<file path="config.mk">
export PLATFORM = ihp-sg13g2
export DESIGN_NAME = mc_ctrl
export DESIGN_NICKNAME = d
export VERILOG_FILES = /design/src/rtl/mc_pkg.sv /design/src/rtl/mc_alu_dec.sv /design/src/rtl/mc_ctrl.sv
export SDC_FILE = /design/constraint.sdc
export NUM_CORES = 1
export LEC_CHECK = 0
export ABC_AREA = 1
export ABC_CLOCK_PERIOD_IN_PS = 1200
export BUFFER_PORTS_ARGS = -buffer_cell sg13g2_buf_2
export CAP_MARGIN = 5
export CORE_UTILIZATION = 43
export DETAILED_ROUTE_END_ITERATION = 12
export PLACE_DENSITY = 0.82
export SLEW_MARGIN = 20
export SYNTH_ARGS = -nofsm -noshare
export SYNTH_HDL_FRONTEND = slang
export SYNTH_SLANG_ARGS = --single-unit
</file>
<file path="constraint.sdc">
create_clock -name clk -period 1.2 [get_ports clk]
set_clock_uncertainty 0.1 [all_clocks]
set_input_delay 0.24 -clock clk [delete_from_list [all_inputs] [get_ports clk]]
set_output_delay 0.24 -clock clk [all_outputs]
set_load 0.05 [all_outputs]
</file>
<file path="src/rtl/mc_pkg.sv">
// mc_pkg: shared encodings for the multi-cycle MIPS control FSM.
// The WB_I state exists only when MC_CTRL_ADDI_EN is defined.
`timescale 1ns/1ps
package mc_pkg;

  typedef enum logic [3:0] {
    IDLE,
    FETCH,
    DECODE,
    EXEC_R,
    EXEC_ADDR,
    EXEC_BR,
    EXEC_J,
    MEM_RD,
    MEM_WR,
    WB_R,
    WB_MEM,
    TRAP
`ifdef MC_CTRL_ADDI_EN
    , WB_I
`endif
  } state_t;

  localparam logic [5:0] OP_R    = 6'b000000;
  localparam logic [5:0] OP_LW   = 6'b100011;
  localparam logic [5:0] OP_SW   = 6'b101011;
  localparam logic [5:0] OP_BEQ  = 6'b000100;
  localparam logic [5:0] OP_J    = 6'b000010;
  localparam logic [5:0] OP_ADDI = 6'b001000;

  localparam logic [5:0] FN_ADD = 6'b100000;
  localparam logic [5:0] FN_SUB = 6'b100010;
  localparam logic [5:0] FN_AND = 6'b100100;
  localparam logic [5:0] FN_OR  = 6'b100101;
  localparam logic [5:0] FN_SLT = 6'b101010;

  localparam logic [2:0] ALU_ADD = 3'b000;
  localparam logic [2:0] ALU_SUB = 3'b001;
  localparam logic [2:0] ALU_AND = 3'b010;
  localparam logic [2:0] ALU_OR  = 3'b011;
  localparam logic [2:0] ALU_SLT = 3'b100;

  localparam logic [1:0] PC_SRC_ALU = 2'b00;
  localparam logic [1:0] PC_SRC_BR  = 2'b01;
  localparam logic [1:0] PC_SRC_J   = 2'b10;

  localparam logic [1:0] SRC_B_RT   = 2'b00;
  localparam logic [1:0] SRC_B_FOUR = 2'b01;
  localparam logic [1:0] SRC_B_IMM  = 2'b10;
  localparam logic [1:0] SRC_B_BR   = 2'b11;

  localparam logic [1:0] FAULT_NONE = 2'b00;
  localparam logic [1:0] FAULT_OP   = 2'b01;
  localparam logic [1:0] FAULT_FUNC = 2'b10;
  localparam logic [1:0] FAULT_TMO  = 2'b11;

  typedef struct packed {
    logic       pcWr;
    logic [1:0] pcSrc;
    logic       irWr;
    logic       iord;
    logic       memRd;
    logic       memWr;
    logic       regWr;
    logic       regDst;
    logic       memToReg;
    logic       aluSrcA;
    logic [1:0] aluSrcB;
    logic       extOp;
    logic [2:0] aluCtr;
    logic       instrDone;
  } ctrl_t;

  function automatic logic isMemState(state_t s);
    return (s == FETCH) || (s == MEM_RD) || (s == MEM_WR);
  endfunction

endpackage

</file>
<file path="src/rtl/mc_alu_dec.sv">
// mc_alu_dec: R-type funct to ALU op decoder with a legality flag.
// Unknown funct values decode to ADD with funcLegal low.
`timescale 1ns/1ps
module mc_alu_dec
  import mc_pkg::*;
(
  input  logic [5:0] func,
  output logic [2:0] aluCtr,
  output logic       funcLegal
);

  always_comb begin
    aluCtr    = ALU_ADD;
    funcLegal = 1'b1;
    unique case (1'b1)
      func == FN_ADD: aluCtr = ALU_ADD;
      func == FN_SUB: aluCtr = ALU_SUB;
      func == FN_AND: aluCtr = ALU_AND;
      func == FN_OR:  aluCtr = ALU_OR;
      func == FN_SLT: aluCtr = ALU_SLT;
      default:        funcLegal = 1'b0;
    endcase
  end

endmodule

</file>
<file path="src/rtl/mc_ctrl.sv">
// mc_ctrl: multi-cycle MIPS control FSM with memory wait timeout trap.
// Define MC_CTRL_ADDI_EN to accept ADDI (completes through WB_I).
`timescale 1ns/1ps
module mc_ctrl
  import mc_pkg::*;
#(
  parameter int WAIT_MAX = 15,
  parameter int WAIT_W   = 4
) (
  input  logic        clk,
  input  logic        rst_n,
  input  logic [31:0] ins,
  input  logic        zero,
  input  logic        mem_ready,
  output logic        pc_wr,
  output logic [1:0]  pc_src,
  output logic        ir_wr,
  output logic        iord,
  output logic        mem_rd,
  output logic        mem_wr,
  output logic        reg_wr,
  output logic        reg_dst,
  output logic        mem_to_reg,
  output logic        alu_src_a,
  output logic [1:0]  alu_src_b,
  output logic        ext_op,
  output logic [2:0]  alu_ctr,
  output logic        instr_done,
  output logic        fault,
  output logic [1:0]  fault_code
);

  logic [5:0] op;
  logic [5:0] func;
  logic       unusedIns;

  assign op        = ins[31:26];
  assign func      = ins[5:0];
  assign unusedIns = ^ins[25:6];

  state_t            state;
  state_t            stateNxt;
  logic [WAIT_W-1:0] waitCnt;
  logic [WAIT_W-1:0] waitNxt;
  logic              faultQ;
  logic [1:0]        codeQ;
  logic [1:0]        codeNxt;
  logic              memState;
  logic              waitHit;
  logic [2:0]        decCtr;
  logic              funcLegal;
  logic              isR;
  logic              immOp;
  logic              memOp;
  ctrl_t             ctrl;

  mc_alu_dec uDec (
    .func      (func),
    .aluCtr    (decCtr),
    .funcLegal (funcLegal)
  );

`ifdef MC_CTRL_ADDI_EN
  assign immOp = (op == OP_ADDI);
`else
  assign immOp = 1'b0;
`endif

  assign isR   = (op == OP_R);
  assign memOp = (op == OP_LW) || (op == OP_SW) || immOp;

  // Ready on the terminal count still wins; only a miss there traps.
  assign memState = isMemState(state);
  assign waitHit  = memState && !mem_ready
                  && (waitCnt == WAIT_W'(WAIT_MAX));
  assign waitNxt  = (memState && !mem_ready && !waitHit)
                  ? waitCnt + 1'b1 : '0;

  always_ff @(posedge clk or negedge rst_n) begin
    if (!rst_n) begin
      state   <= IDLE;
      waitCnt <= '0;
      faultQ  <= 1'b0;
      codeQ   <= FAULT_NONE;
    end else begin
      state   <= stateNxt;
      waitCnt <= waitNxt;
      if (stateNxt == TRAP && state != TRAP) begin
        faultQ <= 1'b1;
        codeQ  <= codeNxt;
      end
    end
  end

  always_comb begin
    stateNxt = state;
    codeNxt  = FAULT_NONE;
    ctrl     = '0;
    unique case (state)
      IDLE: stateNxt = FETCH;
      FETCH: begin
        ctrl.memRd   = 1'b1;
        ctrl.aluSrcB = SRC_B_FOUR;
        ctrl.aluCtr  = ALU_ADD;
        if (mem_ready) begin
          ctrl.irWr  = 1'b1;
          ctrl.pcWr  = 1'b1;
          ctrl.pcSrc = PC_SRC_ALU;
          stateNxt   = DECODE;
        end else if (waitHit) begin
          stateNxt = TRAP;
          codeNxt  = FAULT_TMO;
        end
      end
      DECODE: begin
        ctrl.aluSrcB = SRC_B_BR;
        ctrl.extOp   = 1'b1;
        ctrl.aluCtr  = ALU_ADD;
        unique case (1'b1)
          isR && funcLegal:  stateNxt = EXEC_R;
          isR && !funcLegal: begin
            stateNxt = TRAP;
            codeNxt  = FAULT_FUNC;
          end
          memOp:         stateNxt = EXEC_ADDR;
          op == OP_BEQ:  stateNxt = EXEC_BR;
          op == OP_J:    stateNxt = EXEC_J;
          default: begin
            stateNxt = TRAP;
            codeNxt  = FAULT_OP;
          end
        endcase
      end
      EXEC_R: begin
        ctrl.aluSrcA = 1'b1;
        ctrl.aluSrcB = SRC_B_RT;
        ctrl.aluCtr  = decCtr;
        stateNxt     = WB_R;
      end
      EXEC_ADDR: begin
        ctrl.aluSrcA = 1'b1;
        ctrl.aluSrcB = SRC_B_IMM;
        ctrl.extOp   = 1'b1;
        ctrl.aluCtr  = ALU_ADD;
        unique case (1'b1)
          op == OP_SW: stateNxt = MEM_WR;
`ifdef MC_CTRL_ADDI_EN
          immOp:       stateNxt = WB_I;
`endif
          default:     stateNxt = MEM_RD;
        endcase
      end
      EXEC_BR: begin
        ctrl.aluSrcA   = 1'b1;
        ctrl.aluSrcB   = SRC_B_RT;
        ctrl.aluCtr    = ALU_SUB;
        ctrl.pcSrc     = PC_SRC_BR;
        ctrl.pcWr      = zero;
        ctrl.instrDone = 1'b1;
        stateNxt       = FETCH;
      end
      EXEC_J: begin
        ctrl.pcSrc     = PC_SRC_J;
        ctrl.pcWr      = 1'b1;
        ctrl.instrDone = 1'b1;
        stateNxt       = FETCH;
      end
      MEM_RD: begin
        ctrl.memRd = 1'b1;
        ctrl.iord  = 1'b1;
        if (mem_ready) begin
          stateNxt = WB_MEM;
        end else if (waitHit) begin
          stateNxt = TRAP;
          codeNxt  = FAULT_TMO;
        end
      end
      MEM_WR: begin
        ctrl.memWr = 1'b1;
        ctrl.iord  = 1'b1;
        if (mem_ready) begin
          ctrl.instrDone = 1'b1;
          stateNxt       = FETCH;
        end else if (waitHit) begin
          stateNxt = TRAP;
          codeNxt  = FAULT_TMO;
        end
      end
      WB_R: begin
        ctrl.regWr     = 1'b1;
        ctrl.regDst    = 1'b1;
        ctrl.instrDone = 1'b1;
        stateNxt       = FETCH;
      end
      WB_MEM: begin
        ctrl.regWr     = 1'b1;
        ctrl.memToReg  = 1'b1;
        ctrl.instrDone = 1'b1;
        stateNxt       = FETCH;
      end
`ifdef MC_CTRL_ADDI_EN
      WB_I: begin
        ctrl.regWr     = 1'b1;
        ctrl.instrDone = 1'b1;
        stateNxt       = FETCH;
      end
`endif
      TRAP: stateNxt = TRAP;
      default: stateNxt = IDLE;
    endcase
  end

  assign pc_wr      = ctrl.pcWr;
  assign pc_src     = ctrl.pcSrc;
  assign ir_wr      = ctrl.irWr;
  assign iord       = ctrl.iord;
  assign mem_rd     = ctrl.memRd;
  assign mem_wr     = ctrl.memWr;
  assign reg_wr     = ctrl.regWr;
  assign reg_dst    = ctrl.regDst;
  assign mem_to_reg = ctrl.memToReg;
  assign alu_src_a  = ctrl.aluSrcA;
  assign alu_src_b  = ctrl.aluSrcB;
  assign ext_op     = ctrl.extOp;
  assign alu_ctr    = ctrl.aluCtr;
  assign instr_done = ctrl.instrDone;
  assign fault      = faultQ;
  assign fault_code = codeQ;

endmodule

</file>
==> results of run 1 <==
[layout make-up]
type	count	area, µm²	share of cell area
Clock inverter	1	5.44	0.00171
Clock buffer	3	27.2	0.00856
Timing Repair Buffer	109	1250	0.394
Inverter	28	192	0.0605
Sequential cell	11	546	0.172
Multi-Input combinational cell	118	1160	0.363
[layer usage]
| metal | track usage | vias up | part of all wire |
|---|---|---|---|
| Metal2 | 0.246 | 707 | 0.51 |
| Metal3 | 0.0974 | 130 | 0.34 |
| Metal1 | - | 714 | - |
| Metal5 | 0 | - | 0.00015 |
| Metal4 | 0.0195 | 2 | 0.16 |
[metrics by stage]
stage	setup TNS, ns	setup slack, ns
final	-3.45	-0.291
after global routing	-5.63	-0.372
after CTS	-1.72	-0.145
after detailed placement	-0.349	-0.0996
after global placement	-0.181	-0.0622
after floorplan	-0.341	-0.0908
[worst paths after layout]
path	startpoint	endpoint	cells past startpoint
max	state[3]	fault_code[0]	14
min	rst_n	waitCnt[0]	1
max reg2reg	state[3]	fault_code[0]	14
min reg2reg	waitCnt[0]	waitCnt[0]	1
max in group asynchronous	rst_n	fault_code[1]	2
min in group clk	waitCnt[0]	waitCnt[0]	1
[power by group through the flow]
stage,logic (µW),clock network [µW],registers (µW)
after floorplan,808,0,785
after global placement,1270,0,723
after detailed placement,1300,0,726
after CTS,1710,127,720
after global routing,2200,147,731
final,2100,130,726
[registers in the layout, indices dropped and copies added (netlist names)]
signal / flops
fault: 1
fault_code: 2
state: 4
waitCnt: 4
[logic make-up after synthesis]
family / count (synthesis) / synth area share
simple gates: 108 / 0.537
flops: 11 / 0.309
compound gates: 10 / 0.0551
buf+inv: 29 / 0.0988
[worst max-delay path, stage by stage (launching register included)]
cell and delay, ns:
dfrbpq_2 0.22, nor2_2 0.10, buf_2 0.11, nand2_2 0.07, buf_2 0.09, nand2_2 0.04
nand2_2 0.05, nand2_2 0.06, nand2_2 0.10, nand2_2 0.06, nand2_2 0.05, nand2_2 0.04
nand3_1 0.15, nand2_1 0.08, nand2_1 0.07
[placed cells by master (no fill, tap or decap), drive strengths merged]
cell type	n
nand2	48
nand2b	4
nor2b	6
nor2	26
a21oi	8
nand3	13
inv	29
dfrbpq	11
nor3	11
o21ai	2
buf	112
[timing repair]
item / 4_1_cts / 5_1_grt
pin swaps: 14 / 13
setup buffers: 25 / 10
endpoints found under the setup margin: 20 / 29
gates resized for setup: 61 / 38
==> metrics.txt, run 1 <==
status=complete, but fails checks; failing checks=setup timing; Metal3 routed WL=2290 µm; area grow syn2layout=82.2%; post-synth top area cell=dfrbpq_1; Syn Inst Count=158; total CTS buffers=3; Initial DRC Count=272; Final setup viols=29; first-pass GRT wire length=9020 µm; post-route cell area=0.00318 mm²; antenna violations before repair=0; wire length per cell=25.0 µm; Post-DP HPWL=3500 µm; routed wl Metal4=1050 µm; Hold Crit Class=input port to async pin; htree depth=1; Seq/Total Area, Yosys=0.309; commonest cells in the netlist=nand2_1, inv_1, nor2_1; core area=0.00383 mm²; number of global-route vias before repair=1,430; register bit total from synthesis=11; Residual DRC=0; logic gate share of total power=0.710; Sequential Power Share=0.246; row count=16; Placed Cells=241; Slew HR=0.923; Die Area=0.00974 mm²; share of cells above drive strength 1=0.481; IO Pins=57; Crit path arrival time=1.45 ns; Clock Path Buffers=2; worst skew pair latency=0.17 ns; Mapped Area=0.00175 mm²; r2r setup slk=-0.29 ns; gr ovfl total=0; final hold violations=0; CTS tree=built; slack of the critical path=-0.291 ns; CP Launch Type=flop; Lkg Pwr=0.0799 µW; Root Buffer=buf_2; critical path type=flop to flop; maximum vdd drop=11.9 mV; most common cell in the synthesized netlist=nand2_1; number of port buffers=36; dominant cells by area after synthesis=dfrbpq_1, nand2_1, nand2_2, nor2_1, inv_1; Reg clk slew, reported paths=0.07 ns; Slew Limit Fails=0; Pwr Total=2950 µW; fin util=0.830; DRT Pass-1 Iters=5; Sw Pwr=1330 µW; CP endpoint kind=flop; antenna fix cells=0; Switching Share=0.451; WP data required=1.16 ns; DR vias=1,553; Yosys warnings=1; Syn Area/Cell=11.0 µm²; fin cells=270; pin count of the biggest net entering global routing=7; antenna-violating nets left=0; Post-Syn Nets=194; DIE WIDTH=98.7 µm; maximum capacitance violations=0; max-fanout violation count=0; drt total wl=6760 µm; Initial Util=0.455; drt via density=5.75; pin slew with the least headroom to its limit=0.193 ns; worst-path fanout max=4; clock network fraction of design power=0.044; RSZ-0062 raised after global routing=true; Synth top area share=0.309; Yosys cell types=19; Final nets=307; Tap Cells=0; Fillers=136; clk sink count=11; die height=98.7 µm; RePlAce Congestion=0.518; post-layout min period=1.49 ns; DRT Metal2 WL=3420 µm; worst hold slack=0.190 ns; Most used DFF post-synth=dfrbpq_1; power per cell area=928 mW/mm²; GR Util All Layers=0.0851; CTS Hold Buffers Added=0; fmax=671 MHz; Placement Cell Area=0.00244 mm²; final period utilization=1.24; Internal=1620 µW
Note: power is estimated with default switching activity, not from simulation.
==> inputs of run 2 (changes only) <==
--- a/config.mk
+++ b/config.mk
@@ -7,5 +7,5 @@
 export LEC_CHECK = 0
 export ABC_AREA = 1
-export ABC_CLOCK_PERIOD_IN_PS = 1200
+export ABC_CLOCK_PERIOD_IN_PS = 1210
 export BUFFER_PORTS_ARGS = -buffer_cell sg13g2_buf_2
 export CAP_MARGIN = 5
==> constraint.sdc (replaced) <==
create_clock -name clk -period 1.21 [get_ports clk]
set_clock_uncertainty 0.1 [all_clocks]
set_input_delay 0.1815 -clock clk [delete_from_list [all_inputs] [get_ports clk]]
set_output_delay 0.1815 -clock clk [all_outputs]
set_load 0.05 [all_outputs]
==> run 2 against run 1 <==
Compared with the run above: the flow still finishes with violations (setup timing); power is 12% lower; core utilization fell by 7.1 points; sequential power is 2% lower; sequential share of layout area grew 1.6 points; combinational power decreased by 16%; critical endpoint is now pc_wr; design area is 8.5% lower; die area unchanged.
==> metrics.txt, run 2 (synthesis gave the netlist of run 1 again) <==
routed wl Metal4=617 µm (-41%); CP top delay family=buffers and inverters; IO Pins=57 (unchanged); share of cells above drive strength 1=0.439 (-0.0423); critical path type=flop to output pin; RSZ-0062 raised after global routing=true; DIE WIDTH=98.7 µm (unchanged); Reg area=546 µm² (unchanged); Tap Cells=0 (unchanged); area of the multi-input gates=0.00111 mm² (-3.8%); Switching Share=0.443 (-0.00770); area grow syn2layout=66.7%; setup_tns=-1.85 ns (+1.60 ns); slack of the critical path=-0.169 ns (+0.122 ns); Residual DRC=0 (unchanged); pin count of the biggest net entering global routing=7 (unchanged); Post-DP HPWL=3330 µm (-5.0%); total CTS buffers=3 (unchanged); post-layout min period=1.38 ns; maximum capacitance violations=0 (unchanged); Sw Pwr=1160 µW (-13%); CP max stage cell=dfrbpq_2; RR Startpoint=state[3]; CP max stage delay=0.22 ns (about the same); Hold Crit Class=input port to async pin; clk sink count=11 (unchanged); htree depth=1 (unchanged); drt total wl=5450 µm (-19%); GR Util All Layers=0.0704 (-0.0147); RePlAce Congestion=0.523 (+0.98%); Slew HR=0.929 (+0.00599); Slew Limit Fails=0 (unchanged); Root Buffer=buf_2; maximum vdd drop=6.07 mV (-49%); worst skew pair latency=0.16 ns (about the same); r2r worst-path depth=13 (-1); row count=16 (unchanged); CTS tree=built; most frequent cells in the layout=buf_1, buf_2, nand2_1; Metal3 routed WL=1880 µm (-18%); number of port buffers=36 (unchanged); Initial DRC Count=98 (-64%); drt via density=5.58 (-3.0%); logic gate share of total power=0.680 (-0.030); Sequential Power Share=0.273 (+0.027); worst hold slack=0.137 ns (-0.0535 ns); Placement Cell Area=0.00235 mm² (-3.5%); pin slew with the least headroom to its limit=0.178 ns (-0.0150 ns); antenna violations before repair=0 (unchanged); CTS Hold Buffers Added=0 (unchanged); Reg clk slew, reported paths=0.06 ns (about the same); failing checks=setup timing; Clock Path Buffers=2 (unchanged); max-fanout violation count=0 (unchanged); r2r setup slk=-0.16 ns (+0.13 ns); DRT Metal2 WL=2960 µm (-13%); fmax=725 MHz; worst-path fanout max=4 (unchanged); power per cell area=897 mW/mm² (-3.3%); antenna-violating nets left=0 (unchanged); Critical path buffers and inverters=4 (+2); Final setup viols=17 (-41%); DRT Pass-1 Iters=4 (-1); Internal=1450 µW (-10%); post-route cell area=0.00291 mm² (-8.5%); CP Launch Type=flop; wire length per cell=21.4 µm (-15%); DR vias=1,422 (-8.4%); Lkg Pwr=0.0885 µW (+11%); first-pass GRT wire length=7620 µm (-16%); Final nets=292 (-4.9%); WP data required=0.93 ns (-0.23 ns); Reg-to-Reg End=fault_code[0]; gr ovfl total=0 (unchanged); antenna fix cells=0 (unchanged); DP Worst Slack=-0.0422 ns (+0.0574 ns); Crit path arrival time=1.10 ns (-0.35 ns); CP endpoint kind=output pin; clock network fraction of design power=0.047 (+0.003); number of global-route vias before repair=1,317 (-7.9%); Die Area=0.00974 mm² (unchanged); Fillers=167 (+23%); final hold violations=0 (unchanged); core area=0.00383 mm² (unchanged); final period utilization=1.14; Initial Util=0.455 (unchanged); die height=98.7 µm (unchanged); status=complete, but fails checks; commonest non-fill, non-tap cell in the layout=buf_1; cells along the critical path=nor2_2 > buf_1 > nand2_2 > buf_2 > nor2_2 > buf_2 > a21oi_2 > nand2_2 > buf_8
-- run 2: cell types whose count changed in the layout (fill, tap and decap cells not counted), moves of 2 or more --
cell     change
buf_1        -9
buf_16       -2
buf_2        -2
buf_8        -2
inv_1        +3
inv_2        -3
nand2_1      +5
nand2_2      -5
nor3_1       +3
nor3_2       -3
-- run 2: what timing repair did --
item	in CTS	in global routing
gates cloned	0	0
setup buffers	17	5
gates resized for setup	38	37
pin swaps	8	13
setup endpoints to repair	13	22
endpoints found under the hold margin	0	0
-- run 2: layout make-up --
type / count / area share
clock inverters: 1 / 0.00187
clock buffers: 3 / 0.00935
repair buffers: 94 / 0.355
inverters: 28 / 0.0642
multi-input cells: 118 / 0.382
flip-flops and latches: 11 / 0.188
-- run 2: how the worst max path moves through the flow --
stage	start	to	slack [ns]	depth (start not counted)
final	state[3]	pc_wr	-0.17	9
after CTS	state[3]	pc_wr	-0.08	9
after floorplan	state[0]	fault_code[0]	-0.06	12
after global placement	state[3]	fault_code[0]	-0.03	13
after detailed placement	state[3]	fault_code[1]	-0.04	13
after global routing	state[3]	fault_code[0]	-0.27	12
-- run 2: stage by stage --
step | power (µW) | utilization | cells
finish | 2610 | 0.759 | 255
global route | 2760 | 0.759 | 255
CTS | 2370 | 0.707 | 251
detailed placement | 1980 | 0.614 | 230
global placement | 1960 | 0.614 | 230
floorplan | 1560 | - | 158
-- run 2: per-layer routing --
layer / share of wire / GRT usage / up-vias
Metal1: - / - / 686
Metal2: 0.54 / 0.196 / 645
Metal3: 0.34 / 0.0920 / 91
Metal4: 0.11 / 0.00821 / 0
Metal5: 0 / 0 / -
-- run 2: power by group through the flow --
stage	Combinational (µW)	Sequential, µW	Clock (µW)
global placement	1240	718	0
CTS	1530	712	126
detailed placement	1260	722	0
global route	1900	720	141
floorplan	784	775	0
finish	1770	713	124
==> inputs of run 3 (changes only) <==
ABC_CLOCK_PERIOD_IN_PS = 1650   (was 1210)
CORE_AREA = 20 20 83 86   (was unset)
CORE_UTILIZATION = unset   (was 43)
DIE_AREA = 0 0 103 106   (was unset)
PLACE_DENSITY = 0.81   (was 0.82)
TNS_END_PERCENT = 1   (was unset)
clock period = 1.65 ns   (was 1.21 ns; I/O delays follow)
==> run 3 against run 2 <==
Compared with the run above: the flow now finishes without violations; setup slack better by 0.38 ns; power fell by 45%; design area fell by 28%; clock power fell by 23%; cell count shrank 22%; count of clock-buffer cells in the layout unchanged; combinational power decreased by 53%; sequential power is 27% lower; first-iteration DRC count down 18%; global-route usage down 1.5 points; largest power group unchanged; critical path depth shrank 1; register-to-register slack improved by 0.40 ns.
==> metrics.txt, run 3 (synthesis gave the netlist of run 1 again) <==
power per cell area=689 mW/mm² (-23%); Root Buffer=buf_2; row count=16 (unchanged); status=complete, no violations; setup_tns=0 ns (+1.85 ns); Setup Fix Bufs, Post-CTS=0 (-17); drt total wl=4140 µm (-24%); gr ovfl total=0 (unchanged); WP data required=1.30 ns (+0.37 ns); CP endpoint kind=output pin; Residual DRC=0 (unchanged); RePlAce Congestion=0.515 (-1.6%); top sig layer=Metal4; pin count of the biggest net entering global routing=9 (+2); Final setup viols=0 (-17); Pwr Total=1450 µW (-45%); r2r setup slk=0.24 ns (+0.40 ns); Lkg Pwr=0.112 µW (+27%); drt via density=5.41 (-3.0%); Slew Limit Fails=0 (unchanged); routed wl Metal4=68 µm (-89%); Clock Path Buffers=2 (unchanged); clk sink count=11 (unchanged); antenna fix cells=0 (unchanged); worst skew pair latency=0.17 ns (about the same); Initial DRC Count=80 (-18%); r2r worst-path depth=13 (unchanged); Tap Cells=0 (unchanged); Initial Util=0.463 (+0.00701); RSZ-0062 raised after global routing=false; Metal3 routed WL=1440 µm (-23%); maximum vdd drop=2.56 mV (-58%); fmax=697 MHz; CP Launch Type=flop; critical path type=flop to output pin; Final nets=235 (-20%); IO Pins=57 (unchanged); GR Util All Layers=0.0552 (-0.0152); Slew HR=0.911 (-0.0174); DRT Pass-1 Iters=4 (unchanged); fin util=0.558 (-0.202); worst-path fanout max=4 (unchanged); commonest non-fill, non-tap cell in the layout=buf_2; wire length per cell=20.9 µm (-2.2%); RR Startpoint=state[0]; Crit path arrival time=1.09 ns (about the same); final hold violations=0 (unchanged); number of port buffers=36 (unchanged); total CTS buffers=3 (unchanged); antenna-violating nets left=0 (unchanged); worst hold slack=0.176 ns (+0.0387 ns); pin slew with the least headroom to its limit=0.222 ns (+0.0436 ns); htree depth=1 (unchanged); DRT Metal2 WL=2630 µm (-11%); most frequent cells in the layout=buf_2, nand2_1, inv_1; DIE WIDTH=103 µm (+4.3%); max-fanout violation count=0 (unchanged); core area=0.00377 mm² (-1.5%); Hold Crit Class=input port to async pin; cells along the critical path=nor2_2 > inv_1 > nor2_1 > inv_1 > nor2_1 > a21oi_1 > nand2b_1 > buf_2; CP max stage delay=0.24 ns (+0.02 ns); share of cells above drive strength 1=0.338 (-0.101); Reg clk slew, reported paths=0.07 ns (about the same); Die Area=0.0109 mm² (+12%); Reg-to-Reg End=fault_code[1]; CTS Hold Buffers Added=0 (unchanged); Post-DP HPWL=3620 µm (+8.7%); die height=106 µm (+7.4%); post-layout min period=1.43 ns; antenna violations before repair=0 (unchanged); final period utilization=0.869; Resize count post-CTS=0 (-100%); area grow syn2layout=20.6%; DR vias=1,071 (-25%); number of global-route vias before repair=1,086 (-18%); CP max stage cell=dfrbpq_1; first-pass GRT wire length=6770 µm (-11%); maximum capacitance violations=0 (unchanged); CTS tree=built
run 3: final cells by class:
class	instances	area [µm²]
Fill cell	234	1670
Multi-Input combinational cell	118	1030
Sequential cell	11	539
Timing Repair Buffer	37	334
Inverter	28	165
Clock buffer	3	27.2
Clock inverter	1	5.44
run 3: how the worst max path moves through the flow:
stage                    endpoint  startpoint
floorplan              alu_ctr[0]      ins[5]
detailed placement  fault_code[1]    state[0]
CTS                    alu_ctr[0]    state[3]
global placement    fault_code[0]    state[0]
global route           alu_ctr[0]    state[3]
finish                 alu_ctr[0]    state[3]
run 3: metal layers:
| layer | GRT usage | up-vias |
|---|---|---|
| Metal1 | - | 572 |
| Metal2 | 0.170 | 478 |
| Metal3 | 0.0668 | 21 |
| Metal4 | 0 | 0 |
| Metal5 | 0 | - |
run 3: where the power goes:
group	switching [µW]	internal [µW]	total (µW)
Sequential	52.6	470	522
Clock	56.9	38.2	95.2
Combinational	585	247	832
run 3: worst max-delay path, delay by kind of cell, from the launching register on:
kind,cells,cell delay (ns)
and+or+nand+nor,4,0.30
buffers and inverters,3,0.29
DFF,1,0.24
AOI/OAI and AO/OA,1,0.09
run 3: stage by stage:
stage / worst slack [ns] / instance area [µm²] / cells
floorplan: 0.141 / 1750 / 158
global placement: 0.344 / 2070 / 194
detailed placement: 0.260 / 2070 / 194
CTS: 0.216 / 2100 / 198
global route: 0.0414 / 2100 / 198
finish: 0.216 / 2100 / 198
